--- src/rtl/riscv_pkg.sv ---
// riscv_pkg: shared RV32I register-file constants and types
package riscv_pkg;
   localparam int REG_COUNT = 32;
   localparam int REG_ADDR_WIDTH = 5;
   localparam int XLEN = 32;
   localparam logic [REG_ADDR_WIDTH-1:0] ZERO_REG = 5'd0;
   typedef logic [REG_ADDR_WIDTH-1:0] reg_addr_t;
   typedef logic [XLEN-1:0] xlen_t;
endpackage

--- src/rtl/register_file_if.sv ---
// register_file_if: write port plus two read ports of the register file
interface register_file_if
   import riscv_pkg::*;
#(
   parameter int DATA_WIDTH = XLEN,
   parameter int ADDR_WIDTH = REG_ADDR_WIDTH
);
   logic                  write_enable_i;
   logic [ADDR_WIDTH-1:0] write_addr_i;
   logic [DATA_WIDTH-1:0] write_data_i;
   logic [ADDR_WIDTH-1:0] read_addr1_i;
   logic [ADDR_WIDTH-1:0] read_addr2_i;
   logic [DATA_WIDTH-1:0] read_data1_o;
   logic [DATA_WIDTH-1:0] read_data2_o;
   modport master (
      output write_enable_i, write_addr_i, write_data_i, read_addr1_i, read_addr2_i,
      input  read_data1_o, read_data2_o
   );
   modport slave (
      input  write_enable_i, write_addr_i, write_data_i, read_addr1_i, read_addr2_i,
      output read_data1_o, read_data2_o
   );
endinterface

--- src/rtl/register_n_bits.sv ---
// register_n_bits: enable-gated storage register with synchronous active-low clear
module register_n_bits #(
   parameter int DATA_WIDTH = 32
) (
   input  logic                  clk_i,
   input  logic                  rst_i,
   input  logic                  write_enable_i,
   input  logic [DATA_WIDTH-1:0] data_i,
   output logic [DATA_WIDTH-1:0] data_o
);
   logic [DATA_WIDTH-1:0] r_q;
   // clear wins over a pending write; otherwise load only when enabled
   always_ff @(posedge clk_i) begin
      if (!rst_i) r_q <= '0;
      else if (write_enable_i) r_q <= data_i;
   end
   assign data_o = r_q;
endmodule

--- src/rtl/register_file.sv ---
// register_file: 32-entry RV32I register file, two async reads, one sync write, x0 tied to zero
module register_file
   import riscv_pkg::*;
#(
   parameter int DATA_WIDTH = XLEN,
   parameter int ADDR_WIDTH = REG_ADDR_WIDTH,
   parameter int BYPASS_EN  = 0
) (
   input  logic clk_i,
   input  logic rst_i,
   register_file_if.slave bus
);
   localparam int N = 2 ** ADDR_WIDTH;
   localparam logic [ADDR_WIDTH-1:0] ZERO = ADDR_WIDTH'(ZERO_REG);
   logic [DATA_WIDTH-1:0] w_q [N];
   logic                  w_byp_ok;
   assign w_q[0] = '0;
   genvar g;
   generate
      for (g = 1; g < N; g++) begin : g_entry
         register_n_bits #(.DATA_WIDTH(DATA_WIDTH)) u_reg (
            .clk_i          (clk_i),
            .rst_i          (rst_i),
            .write_enable_i (bus.write_enable_i && (bus.write_addr_i == ADDR_WIDTH'(g))),
            .data_i         (bus.write_data_i),
            .data_o         (w_q[g])
         );
      end
   endgenerate
   assign w_byp_ok = (BYPASS_EN != 0) && rst_i && bus.write_enable_i && (bus.write_addr_i != ZERO);
   // x0 reads zero first, then write-first forwarding, then stored contents
   always_comb begin
      bus.read_data1_o = (bus.read_addr1_i == ZERO) ? '0 :
                         (w_byp_ok && bus.read_addr1_i == bus.write_addr_i) ? bus.write_data_i :
                         w_q[bus.read_addr1_i];
      bus.read_data2_o = (bus.read_addr2_i == ZERO) ? '0 :
                         (w_byp_ok && bus.read_addr2_i == bus.write_addr_i) ? bus.write_data_i :
                         w_q[bus.read_addr2_i];
   end
endmodule

--- src/flat_wrapper.sv ---
// flat-port wrapper written by rule: the top's interface ports become plain ports
module register_file_flat import riscv_pkg::*;
#(
   parameter int DATA_WIDTH = XLEN,
   parameter int ADDR_WIDTH = REG_ADDR_WIDTH,
   parameter int BYPASS_EN  = 0
)
  (clk_i, rst_i, bus_write_enable_i, bus_write_addr_i, bus_write_data_i, bus_read_addr1_i, bus_read_addr2_i, bus_read_data1_o, bus_read_data2_o);
  register_file_if #(.DATA_WIDTH(DATA_WIDTH), .ADDR_WIDTH(ADDR_WIDTH)) bus_i ();
  input  logic clk_i;
  input  logic rst_i;
  input wire logic [$bits(bus_i.write_enable_i)-1:0] bus_write_enable_i;
  input wire logic [$bits(bus_i.write_addr_i)-1:0] bus_write_addr_i;
  input wire logic [$bits(bus_i.write_data_i)-1:0] bus_write_data_i;
  input wire logic [$bits(bus_i.read_addr1_i)-1:0] bus_read_addr1_i;
  input wire logic [$bits(bus_i.read_addr2_i)-1:0] bus_read_addr2_i;
  output wire logic [$bits(bus_i.read_data1_o)-1:0] bus_read_data1_o;
  output wire logic [$bits(bus_i.read_data2_o)-1:0] bus_read_data2_o;
  assign bus_i.write_enable_i = bus_write_enable_i;
  assign bus_i.write_addr_i = bus_write_addr_i;
  assign bus_i.write_data_i = bus_write_data_i;
  assign bus_i.read_addr1_i = bus_read_addr1_i;
  assign bus_i.read_addr2_i = bus_read_addr2_i;
  assign bus_read_data1_o = bus_i.read_data1_o;
  assign bus_read_data2_o = bus_i.read_data2_o;
  register_file #(.DATA_WIDTH(DATA_WIDTH), .ADDR_WIDTH(ADDR_WIDTH), .BYPASS_EN(BYPASS_EN)) u_core (.clk_i(clk_i), .rst_i(rst_i), .bus(bus_i));
endmodule
--- config.mk ---
export PLATFORM = ihp-sg13g2
export DESIGN_NAME = register_file_flat
export DESIGN_NICKNAME = d
export VERILOG_FILES = /design/src/rtl/riscv_pkg.sv /design/src/rtl/register_file_if.sv /design/src/rtl/register_n_bits.sv /design/src/rtl/register_file.sv /design/src/flat_wrapper.sv
export SDC_FILE = /design/constraint.sdc
export NUM_CORES = 2
export LEC_CHECK = 0
export ABC_AREA = 1
export CAP_MARGIN = 20
export CORE_MARGIN = 20
export CORE_UTILIZATION = 55
export DETAILED_ROUTE_END_ITERATION = 7
export DONT_BUFFER_PORTS = 1
export GPL_TIMING_DRIVEN = 0
export PLACE_DENSITY_LB_ADDON = 0.2
export SLEW_MARGIN = 20
export SYNTH_ARGS = -nofsm -noshare
export SYNTH_HDL_FRONTEND = slang
export SYNTH_HIERARCHICAL = 1
export SYNTH_SLANG_ARGS = --single-unit
--- constraint.sdc ---
create_clock -name clk_i -period 3.9 [get_ports clk_i]
set_clock_uncertainty 0.2 [all_clocks]
set_input_delay 0.39 -clock clk_i [delete_from_list [all_inputs] [get_ports clk_i]]
set_output_delay 0.39 -clock clk_i [all_outputs]
set_load 0.03 [all_outputs]
--- ihp-sg13g2_excerpts/config.mk ---
# Some lines of ihp-sg13g2/config.mk
# A value set with ?= is a default, which the design's own settings replace.
export DONT_USE_CELLS += \
sg13g2_lgcp_1 \
sg13g2_sighold \
sg13g2_slgcp_1 \
sg13g2_dfrbp_2
export CORE_MARGIN ?= 17.5
export PLACE_DENSITY ?= 0.65
export MIN_ROUTING_LAYER    ?= Metal2
export MAX_ROUTING_LAYER    ?= Metal5
--- ihp-sg13g2_excerpts/tech.lef ---
# Some lines of ihp-sg13g2/lef/sg13g2_tech.lef
LAYER Metal2
  TYPE ROUTING ;
  DIRECTION VERTICAL ;
  PITCH 0.48 ;
  WIDTH 0.20 ;
END Metal2
LAYER Metal3
  TYPE ROUTING ;
  DIRECTION HORIZONTAL ;
  PITCH 0.42 ;
  WIDTH 0.20 ;
END Metal3
LAYER Metal4
  TYPE ROUTING ;
  DIRECTION VERTICAL ;
  PITCH 0.48 ;
  WIDTH 0.20 ;
END Metal4
LAYER Metal5
  TYPE ROUTING ;
  DIRECTION HORIZONTAL ;
  PITCH 0.42 ;
  WIDTH 0.20 ;
END Metal5
# Some lines of ihp-sg13g2/lef/sg13g2_stdcell.lef
SITE CoreSite
  CLASS CORE ;
  SIZE 0.48 BY 3.78 ;
END CoreSite
--- ihp-sg13g2_excerpts/setRC.tcl ---
# Some lines of ihp-sg13g2/setRC.tcl
# Resistance in kohm and capacitance in pF, per um of wire. Final timing uses extracted values instead.
set_layer_rc -layer Metal2 -resistance 2.53519E-03 -capacitance 1.69121E-04
set_layer_rc -layer Metal3 -resistance 1.54329E-03 -capacitance 1.82832E-04
set_layer_rc -layer Metal4 -resistance 6.31424E-04 -capacitance 1.66454E-04
set_layer_rc -layer Metal5 -resistance 6.84051E-04 -capacitance 8.57431E-05
set_wire_rc -signal -resistance 2.07259E-03 -capacitance 1.73072E-04
set_wire_rc -clock -resistance 2.48603E-03 -capacitance 1.44812E-04
--- ihp-sg13g2_excerpts/cells.lib ---
/* Parts of the Liberty data used for synthesis and timing (excerpt, values as in the source). It
   holds, for a selection of cell families, the type with the most total area after synthesis. Some
   cells of the worst setup path after synthesis are included. Delay tables are given for some arcs
   of that path, cut to the rows and columns near its slews and loads. Of an arc's conditions, only
   those that set its delay on the path are kept. Further tables are examples, with their first few
   index points only. Other cells, attributes and tables are omitted. */
/* ihp-sg13g2/lib/sg13g2_stdcell_typ_1p20V_25C.lib */
library (sg13g2_stdcell_typ_1p20V_25C) {
  delay_model : table_lookup;
  capacitive_load_unit (1,pf);
  leakage_power_unit : "1pW";
  time_unit : "1ns";
  voltage_unit : "1V";
  nom_temperature : 25;
  nom_voltage : 1.2;
  operating_conditions (sg13g2_stdcell_typ_1p20V_25C) {
    process : 1;
    temperature : 25;
    voltage : 1.2;
  }
  lu_table_template (TIMING_DELAY_7x7ds1) {
    variable_1 : input_net_transition;
    variable_2 : total_output_net_capacitance;
  }
  power_lut_template (passive_POWER_7x1ds1) {
    variable_1 : input_transition_time;
  }
  cell (sg13g2_a22oi_1) {
    area : 10.8486;
    pin (Y) {
      direction : "output";
      function : "!((A1*A2)+(B1*B2))";
      timing () {
        related_pin : "B1";
        timing_sense : negative_unate;
        timing_type : combinational;
        when : "(A1 * !A2)";
        cell_fall (TIMING_DELAY_7x7ds1) {
          index_1 ("0.0186, 0.0966");
          index_2 ("0.001, 0.0234");
          values ( \
            "0.0392895, 0.132523", \
            "0.0650739, 0.169775" \
          );
        }
      }
    }
    pin (A1) {
      direction : "input";
      capacitance : 0.00310361;
      rise_capacitance : 0.00308057;
      fall_capacitance : 0.00312665;
    }
    pin (A2) {
      direction : "input";
      capacitance : 0.00309569;
      rise_capacitance : 0.00314706;
      fall_capacitance : 0.00304433;
    }
    pin (B1) {
      direction : "input";
      capacitance : 0.00303787;
      rise_capacitance : 0.00317505;
      fall_capacitance : 0.0029007;
    }
    pin (B2) {
      direction : "input";
      capacitance : 0.00301539;
      rise_capacitance : 0.00307879;
      fall_capacitance : 0.002952;
    }
  }
  cell (sg13g2_buf_8) {
    area : 23.5872;
    pin (X) {
      direction : "output";
      function : "A";
      timing () {
        related_pin : "A";
        timing_sense : positive_unate;
        timing_type : combinational;
        cell_rise (TIMING_DELAY_7x7ds1) {
          index_1 ("0.0186, 0.0966, 0.174");
          index_2 ("0.001, 0.1872");
          values ( \
            "0.0558704, 0.128711", \
            "0.0936785, 0.167695", \
            "0.118276, 0.194256" \
          );
        }
      }
    }
    pin (A) {
      direction : "input";
      capacitance : 0.00856578;
      rise_capacitance : 0.00870885;
      fall_capacitance : 0.00842272;
    }
  }
  cell (sg13g2_dfrbpq_1) {
    area : 48.9888;
    cell_leakage_power : 510.516;
    pin (Q) {
      direction : "output";
      function : "IQ";
    }
    pin (CLK) {
      direction : "input";
      capacitance : 0.00276968;
      rise_capacitance : 0.00296935;
      fall_capacitance : 0.00253673;
      internal_power () {
        rise_power (passive_POWER_7x1ds1) {
          index_1 ("0.0186, 0.0966");
          values ( \
            "0.0110468, 0.0106605" \
          );
        }
      }
    }
    pin (D) {
      direction : "input";
      capacitance : 0.00141962;
      rise_capacitance : 0.00140953;
      fall_capacitance : 0.00142972;
    }
    pin (RESET_B) {
      direction : "input";
      capacitance : 0.00508666;
      rise_capacitance : 0.00509659;
      fall_capacitance : 0.00507838;
    }
    ff (IQ,IQN) {
      clear : "RESET_B'";
      clocked_on : "CLK";
      next_state : "D";
    }
  }
  cell (sg13g2_inv_1) {
    area : 5.4432;
    cell_leakage_power : 63.0032;
    pin (Y) {
      direction : "output";
      function : "!(A)";
    }
    pin (A) {
      direction : "input";
      capacitance : 0.00286745;
      rise_capacitance : 0.0029192;
      fall_capacitance : 0.00281571;
    }
  }
  cell (sg13g2_inv_4) {
    area : 10.8864;
    pin (Y) {
      direction : "output";
      function : "!(A)";
      timing () {
        related_pin : "A";
        timing_sense : negative_unate;
        timing_type : combinational;
        cell_fall (TIMING_DELAY_7x7ds1) {
          index_1 ("0.0186, 0.0966, 0.174");
          index_2 ("0.001, 0.0936");
          values ( \
            "0.0162646, 0.0721143", \
            "0.0319803, 0.117677", \
            "0.0399339, 0.151627" \
          );
        }
      }
    }
    pin (A) {
      direction : "input";
      capacitance : 0.0112211;
      rise_capacitance : 0.0114223;
      fall_capacitance : 0.0110198;
    }
  }
  cell (sg13g2_nand2_1) {
    area : 7.2576;
    cell_leakage_power : 81.2456;
    pin (Y) {
      direction : "output";
      function : "!(A*B)";
    }
    pin (A) {
      direction : "input";
      capacitance : 0.00288593;
      rise_capacitance : 0.00292764;
      fall_capacitance : 0.00284422;
    }
    pin (B) {
      direction : "input";
      capacitance : 0.00297812;
      rise_capacitance : 0.00309603;
      fall_capacitance : 0.0028602;
    }
  }
  cell (sg13g2_nor2_1) {
    area : 7.2576;
    pin (Y) {
      direction : "output";
      function : "!(A+B)";
      timing () {
        related_pin : "A";
        timing_sense : negative_unate;
        timing_type : combinational;
        cell_fall (TIMING_DELAY_7x7ds1) {
          index_1 ("0.0186, 0.0966");
          index_2 ("0.001, 0.0234");
          values ( \
            "0.025147, 0.0766595", \
            "0.0514367, 0.123247" \
          );
        }
      }
    }
    pin (A) {
      direction : "input";
      capacitance : 0.00304068;
      rise_capacitance : 0.00301218;
      fall_capacitance : 0.00306918;
    }
    pin (B) {
      direction : "input";
      capacitance : 0.00291906;
      rise_capacitance : 0.00299277;
      fall_capacitance : 0.00284534;
    }
  }
  cell (sg13g2_nor2_2) {
    area : 10.8864;
    pin (Y) {
      direction : "output";
      function : "!(A+B)";
      timing () {
        related_pin : "B";
        timing_sense : negative_unate;
        timing_type : combinational;
        cell_rise (TIMING_DELAY_7x7ds1) {
          index_1 ("0.0186, 0.0966, 0.174");
          index_2 ("0.001, 0.0234");
          values ( \
            "0.0310609, 0.0993172", \
            "0.0515849, 0.133242", \
            "0.062146, 0.161613" \
          );
        }
      }
    }
    pin (A) {
      direction : "input";
      capacitance : 0.00580332;
      rise_capacitance : 0.0057576;
      fall_capacitance : 0.00584904;
    }
    pin (B) {
      direction : "input";
      capacitance : 0.00560432;
      rise_capacitance : 0.00575112;
      fall_capacitance : 0.00545751;
    }
  }
}
# Word-level counts from Yosys, hierarchy flattened
# Cells that the tools add are included.
word_totals:
  out_inout_bits: 64
  word_cells: 107
  ff_bits: 992
  inputBits: 50
classes:
  magnitude_cmp: 2
  n_reduce_logical: 33
  n_mux: 8
  n_eq_ne: 31
  bitwise: 2
ops:
  columns: ["op", "n"]
  rows:
  - ["32-bit binary-select mux with 5-bit select", 2]
  - ["32-bit 2-to-1 mux", 6]
  - ["5-bit equality test (second input constant)", 16]
  - ["5-bit by 4-bit equality test with 1-bit output (second input constant)", 8]
  - ["1-bit logical AND", 31]
  - ["5-bit by 3-bit equality test with 1-bit output (second input constant)", 4]
  - ["6-bit >= comparator (second input constant)", 2]
  - ["5-bit inverter with 6-bit output", 2]
  - ["5-bit by 2-bit equality test with 1-bit output (second input constant)", 2]
  - ["5-bit zero test", 2]
  - ["5-bit by 1-bit equality test with 1-bit output (second input constant)", 1]

# Logic depth before layout (Yosys ltp)
depth:
  depth_word: 5
  mapped_depth: 14
  mapped_depth_nobuf: 10

# Cells and area by module
# Netlist, hierarchy kept.
by_module_without_submodules:
  columns: ["mod", "area_each_um2", "cells_each", "seq_area_each_um2", "instances"]
  rows:
  - ["register_n_bits", 3547.2, 237, 1567.6, 31]
  - ["register_file", 41635.8, 4668, 0.0, 1]

# Worst setup path after synthesis
# No wires, ideal clock.
synth_timing:
  path_kind: "input-to-output"
  start: "input bus_read_addr2_i[0]"
  end: "output bus_read_data2_o[24]"
  n_path_buf: 6
  required_time_ps: 3310
  arrival_time_ps: 1313
  stages: 12
  slack_ps: 1997
  path_cell_list: "buf_16 > inv_4 > buf_16 > nor2_2 > buf_8 > buf_16 > buf_16 > buf_16 > a22oi_1 > a21oi_2 > nor2_1 > nor2_1"
synth_between:
  elab_chain_cells: 5
  word_cells_on_any_way: 6
  classes_between: "mux: 4; bitwise: 1; reduce/logical: 1"
synth_lines:
  columns: ["item", "line_no", "rtl"]
  rows:
  - ["start, declared", "flat_wrapper.sv:16", "input wire logic [$bits(bus_i.read_addr2_i)-1:0] bus_read_addr2_i;"]
  - ["5-bit inverter with 6-bit output (implied by the code)", "register_file.sv:38", "w_q[bus.read_addr2_i];"]
  - ["32-bit binary-select mux with 5-bit select", "register_file.sv:38", null]
  - ["32-bit 2-to-1 mux (implied by the code) (2 in a row)", "register_file.sv:38", null]
  - ["32-bit 2-to-1 mux (*)", "register_file.sv:36", "bus.read_data2_o = (bus.read_addr2_i == ZERO) ? '0 :"]
  - ["end, declared", "flat_wrapper.sv:18", "output wire logic [$bits(bus_i.read_data2_o)-1:0] bus_read_data2_o;"]
# Mark *: on every way between the ends. The rest lies on a longest branch, timed or not. The select of a mux whose other input is x is not followed.

# Final worst setup path
layout_timing:
  start: "input bus_read_addr2_i[0]"
  end: "output bus_read_data2_o[30]"
# Same word-level chain as after synthesis.

# Use of the excerpt's cells after synthesis
synth_cells_by_type:
  columns: ["cell_type", "n", "area_um2"]
  rows:
  - ["dfrbpq_1", 992, 48596.9]
  - ["nand2_1", 3512, 25488.7]
  - ["inv_1", 2368, 12889.5]
  - ["buf_8", 196, 4623.1]
  - ["nor2_1", 434, 3149.8]
  - ["a22oi_1", 28, 303.8]
  - ["nor2_2", 14, 152.4]
  - ["inv_4", 5, 54.4]
  - ["other types (20)", 4466, 56338.9]
  - ["all cells", 12015, 151597.5]

# Cell delays on the worst setup path before layout
# No wires, ideal clock.
synth_path_start:
  path_kind: "input-to-output"
  port_arrival_ns: 0.3900
synth_path_arcs:
  columns: ["cell_type", "arc", "edges", "in_slew_ns", "fanout", "load_pF", "arc_delay_ns", "out_arrival_ns"]
  rows:
  - ["buf_16", "A -> X", "rise -> rise", 0.0000, 8, 0.0420, 0.0551, 0.4451]
  - ["inv_4", "A -> Y", "rise -> fall", 0.0236, 1, 0.0168, 0.0271, 0.4722]
  - ["buf_16", "A -> X", "fall -> fall", 0.0199, 9, 0.0405, 0.0708, 0.5429]
  - ["nor2_2", "B -> Y", "fall -> rise", 0.0236, 1, 0.0087, 0.0562, 0.5991]
  - ["buf_8", "A -> X", "rise -> rise", 0.0544, 8, 0.0522, 0.0934, 0.6925]
  - ["buf_16", "A -> X", "rise -> rise", 0.0405, 10, 0.1096, 0.0882, 0.7807]
  - ["buf_16", "A -> X", "rise -> rise", 0.0417, 10, 0.0473, 0.0763, 0.8570]
  - ["buf_16", "A -> X", "rise -> rise", 0.0267, 10, 0.0317, 0.0660, 0.9229]
  - ["a22oi_1", "B1 -> Y", "rise -> fall", 0.0222, 1, 0.0060, 0.0614, 0.9843]
  - ["a21oi_2", "A2 -> Y", "fall -> rise", 0.0681, 1, 0.0030, 0.0745, 1.0589]
  - ["nor2_1", "A -> Y", "rise -> fall", 0.0481, 1, 0.0031, 0.0406, 1.0994]
  - ["nor2_1", "A -> Y", "fall -> rise", 0.0264, 1, 0.0300, 0.2140, 1.3134]
synth_path_end:
  arrival_time_ns: 1.3134
  required_time_ns: 3.3100
  slack_ns: 1.9966

==> reports/results.txt <==
Multi-input combinational cell area -> 69,200 um2
Nets -> 14.0k
Ratio of cells with drive above 1 in the final layout -> 20.6%
GR Overflow Total -> 0
Reg area -> 48,600 um2
Hold EP -> u_core/g_entry[17].u_reg/data_o[22]
Area contributors post-synth -> dfrbpq_1 32%, nand2_1 17%, inv_1 8.5%
Startpoint types -> primary input
Synth cell types -> 28
Initial antenna violation count -> 46
FF-to-FF setup slack -> 2.96 ns
Status -> finished with violations
TAP cells -> 0
Port buffer count -> 0
Hold path start -> bus_write_data_i[22]
Dpl cells -> 13.6k
Vias per cell -> 6.57
Number of global-route vias before repair -> 79.6k
Clk Latency, worst-skew pair -> 0.44 ns
Synthesized flop and latch total -> 992
Leak pwr -> 7430 nW
Crit share post-route -> 107%
Metal4 routed WL -> 141,000 um
WHS Path Cells -> 4
# setup viols final -> 38
Post-CTS Setup Inserts -> 0
Worst path required time -> 3.31 ns
Detailed router's first-iteration violation count -> 15.7k
Min Tclk post-route -> 4.18 ns
Worst Hold Class -> primary input to flop
Pre-CTS setup slack -> -0.428 ns
Max-fanout violation count -> 3
Layout area overhead -> 15.5%
Sequential fraction of the synthesis area -> 32.1%
Metal3 WL post-DR -> 267,000 um
Cell Rows -> 138
CP max FO -> 8
Setup WS post-layout -> -0.275 ns
Initial Util -> 55.4%
Post-Layout Cell Count -> 14.3k
CP arrival -> 3.59 ns
Wire per inst -> 47.7 um
Setup TNS -> -3.46 ns
Reg clk slew, reported paths -> 0.02 ns
Critical path class -> primary input to output port
Syn. warnings -> 35
Total CTS buffers -> 173
Num ports -> 114
Clock Tree Root -> buf_16
Fill cell count -> 14.5k
Maximum clock rate -> 239 MHz
CTS H-tree depth -> 5
Reg2reg end -> u_core/g_entry[10].u_reg/data_o[4]
Reg2reg start -> u_core/g_entry[10].u_reg/data_o[4]
Top_reg_cell synth -> dfrbpq_1
Gp weighted congestion -> 0.814
Die Ht -> 565 um
VDD IR max -> 10,700 uV
Share of the synthesized area in the top cell type -> 32.1%
Max reg flops -> 992
Vias -> 93.7k
Antenna-violating nets left -> 0
RSZ-0062 raised after global routing -> no
Hold WS -> -0.0291 ns
Slew HR -> 52.8%
Largest net degree at the start of global routing -> 31
TritonRoute pass-1 iters -> 8
CTS max path bufs -> 4
Syn avg cell area -> 12.6 um2
Synth Cell Area -> 152,000 um2
Die Width -> 565 um
WL Metal2 -> 211,000 um
First-pass GRT wire length -> 846,000 um
DRC errors left -> 0
Final HPWL DP -> 507,000 um
CTS tree -> built
CORE AREA -> 274,000 um2
Die area -> 319,000 um2
Clock sink count -> 992
Top cells by count, synth -> 3,512 x nand2_1, 2,368 x inv_1, 992 x dfrbpq_1
Slew at the pin closest to its max-slew limit -> 1.18 ns
Overall Global Routing Usage -> 25.8%
Area leader, netlist -> dfrbpq_1
Worst Reg2Reg Path Length in Cells -> 3
Syn Inst Count -> 12.0k
Worst setup EP type -> output port
Maxcap violations -> 0
Final Hold Vio Count -> 42
Final wirelength -> 679,000 um
Failing checks -> negative hold slack, max-fanout violations, negative setup slack
Count leader, synth -> nand2_1
Final Slew Violations -> 0
Power Dens Cells -> 162 nW/um2
==> metal layers <==
layer	share of wire, %	vias to the layer above	track usage (%)
Metal1	-	39200	-
Metal4	21	4143	13.7
Metal5	9.0	-	5.10
Metal2	31	39900	45.2
Metal3	39	10500	40.3
==> where the power goes <==
| group | internal, mW | switching (mW) | total [mW] |
|---|---|---|---|
| logic | 1.22 | 2.82 | 4.04 |
| clock network | 6.61 | 3.60 | 10.2 |
| registers | 14.0 | 0.109 | 14.1 |
==> cells by family after synthesis <==
group           count (synthesis)  synth area share, %
simple gates                 6808                 39.4
compound gates               1016                 6.18
buf+inv                      3168                 22.2
other cells                    31                0.148
flops                         992                 32.1
==> cell type report <==
| type | instances | share of cell area (%) |
|---|---|---|
| multi-input cells | 7824 | 39.5 |
| flip-flops and latches | 992 | 27.8 |
| plain buffers | 761 | 11.2 |
| inverters | 2407 | 8.02 |
| clock buffers | 177 | 4.59 |
| tie cells | 992 | 4.11 |
| repair buffers | 843 | 4.01 |
| diodes | 257 | 0.799 |
==> layout by cell type (no fill, tap or decap) <==
master / Yosys / routed
buf_4: 205 / 205
buf_8: 196 / 196
inv_2: 3 / 3
nand2_2: 941 / 944
nor2b_2: 930 / 930
dlygate4sd3_1: 0 / 98
a21oi_2: 20 / 20
inv_4: 5 / 5
dfrbpq_1: 992 / 992
a22oi_1: 28 / 28
nand4_1: 1 / 1
nor4_1: 2 / 2
nor2_1: 434 / 424
nor2_2: 14 / 24
a21oi_1: 535 / 535
antennanp: 0 / 257
nand2_1: 3512 / 3509
nor2b_1: 103 / 103
nand2b_1: 164 / 164
buf_1: 30 / 763
nor3_1: 120 / 120
inv_16: 31 / 31
nand3_1: 574 / 574
o21ai_1: 433 / 433
tiehi: 31 / 992
buf_16: 242 / 419
inv_1: 2368 / 2368
buf_2: 88 / 100
nor3_2: 3 / 3
nand3b_1: 10 / 10
==> metrics by stage <==
step	area, um2	total power, mW	util, %	hold slack [ns]
final	175000	28.3	64.0	-0.0291
after global routing	174000	28.5	63.7	0.00436
after CTS	173000	27.8	63.2	0.00168
after detailed placement	163000	17.5	59.7	0.143
after global placement	159000	17.2	57.9	0.137
after floorplan	159000	16.1	-	0.121
==> critical path: stages <==
cell	delay [ns]
buf_16	0.07
buf_8	0.08
buf_1	0.34
buf_8	0.19
buf_1	0.52
buf_4	0.33
buf_1	0.39
nand3_1	0.16
a21oi_1	0.16
o21ai_1	0.25
nor2_1	0.45
nor2_2	0.24
==> worst max path at each step <==
stage	endpoint	depth (start not counted)	slack (ns)	startpoint
6_report	bus_read_data2_o[30]	12	-0.28	bus_read_addr2_i[0]
3_5_place_dp	bus_read_data1_o[30]	16	-0.43	bus_read_addr1_i[0]
2_1_floorplan	bus_read_data2_o[24]	12	2.00	bus_read_addr2_i[0]
5_1_grt	bus_read_data1_o[4]	15	0.007	bus_read_addr1_i[0]
4_1_cts	bus_read_data1_o[30]	16	-0.03	bus_read_addr1_i[0]
3_3_place_gp	bus_read_data2_o[24]	10	1.04	bus_read_addr2_i[2]
==> repair_timing <==
action | 4_1_cts | 5_1_grt
hold buffers | 91 | 7
hold endpoints to repair | 524 | 27
endpoints found under the setup margin | 34 | 15
gates resized for setup | 10 | 15
Power figures use the tool's default switching activity.
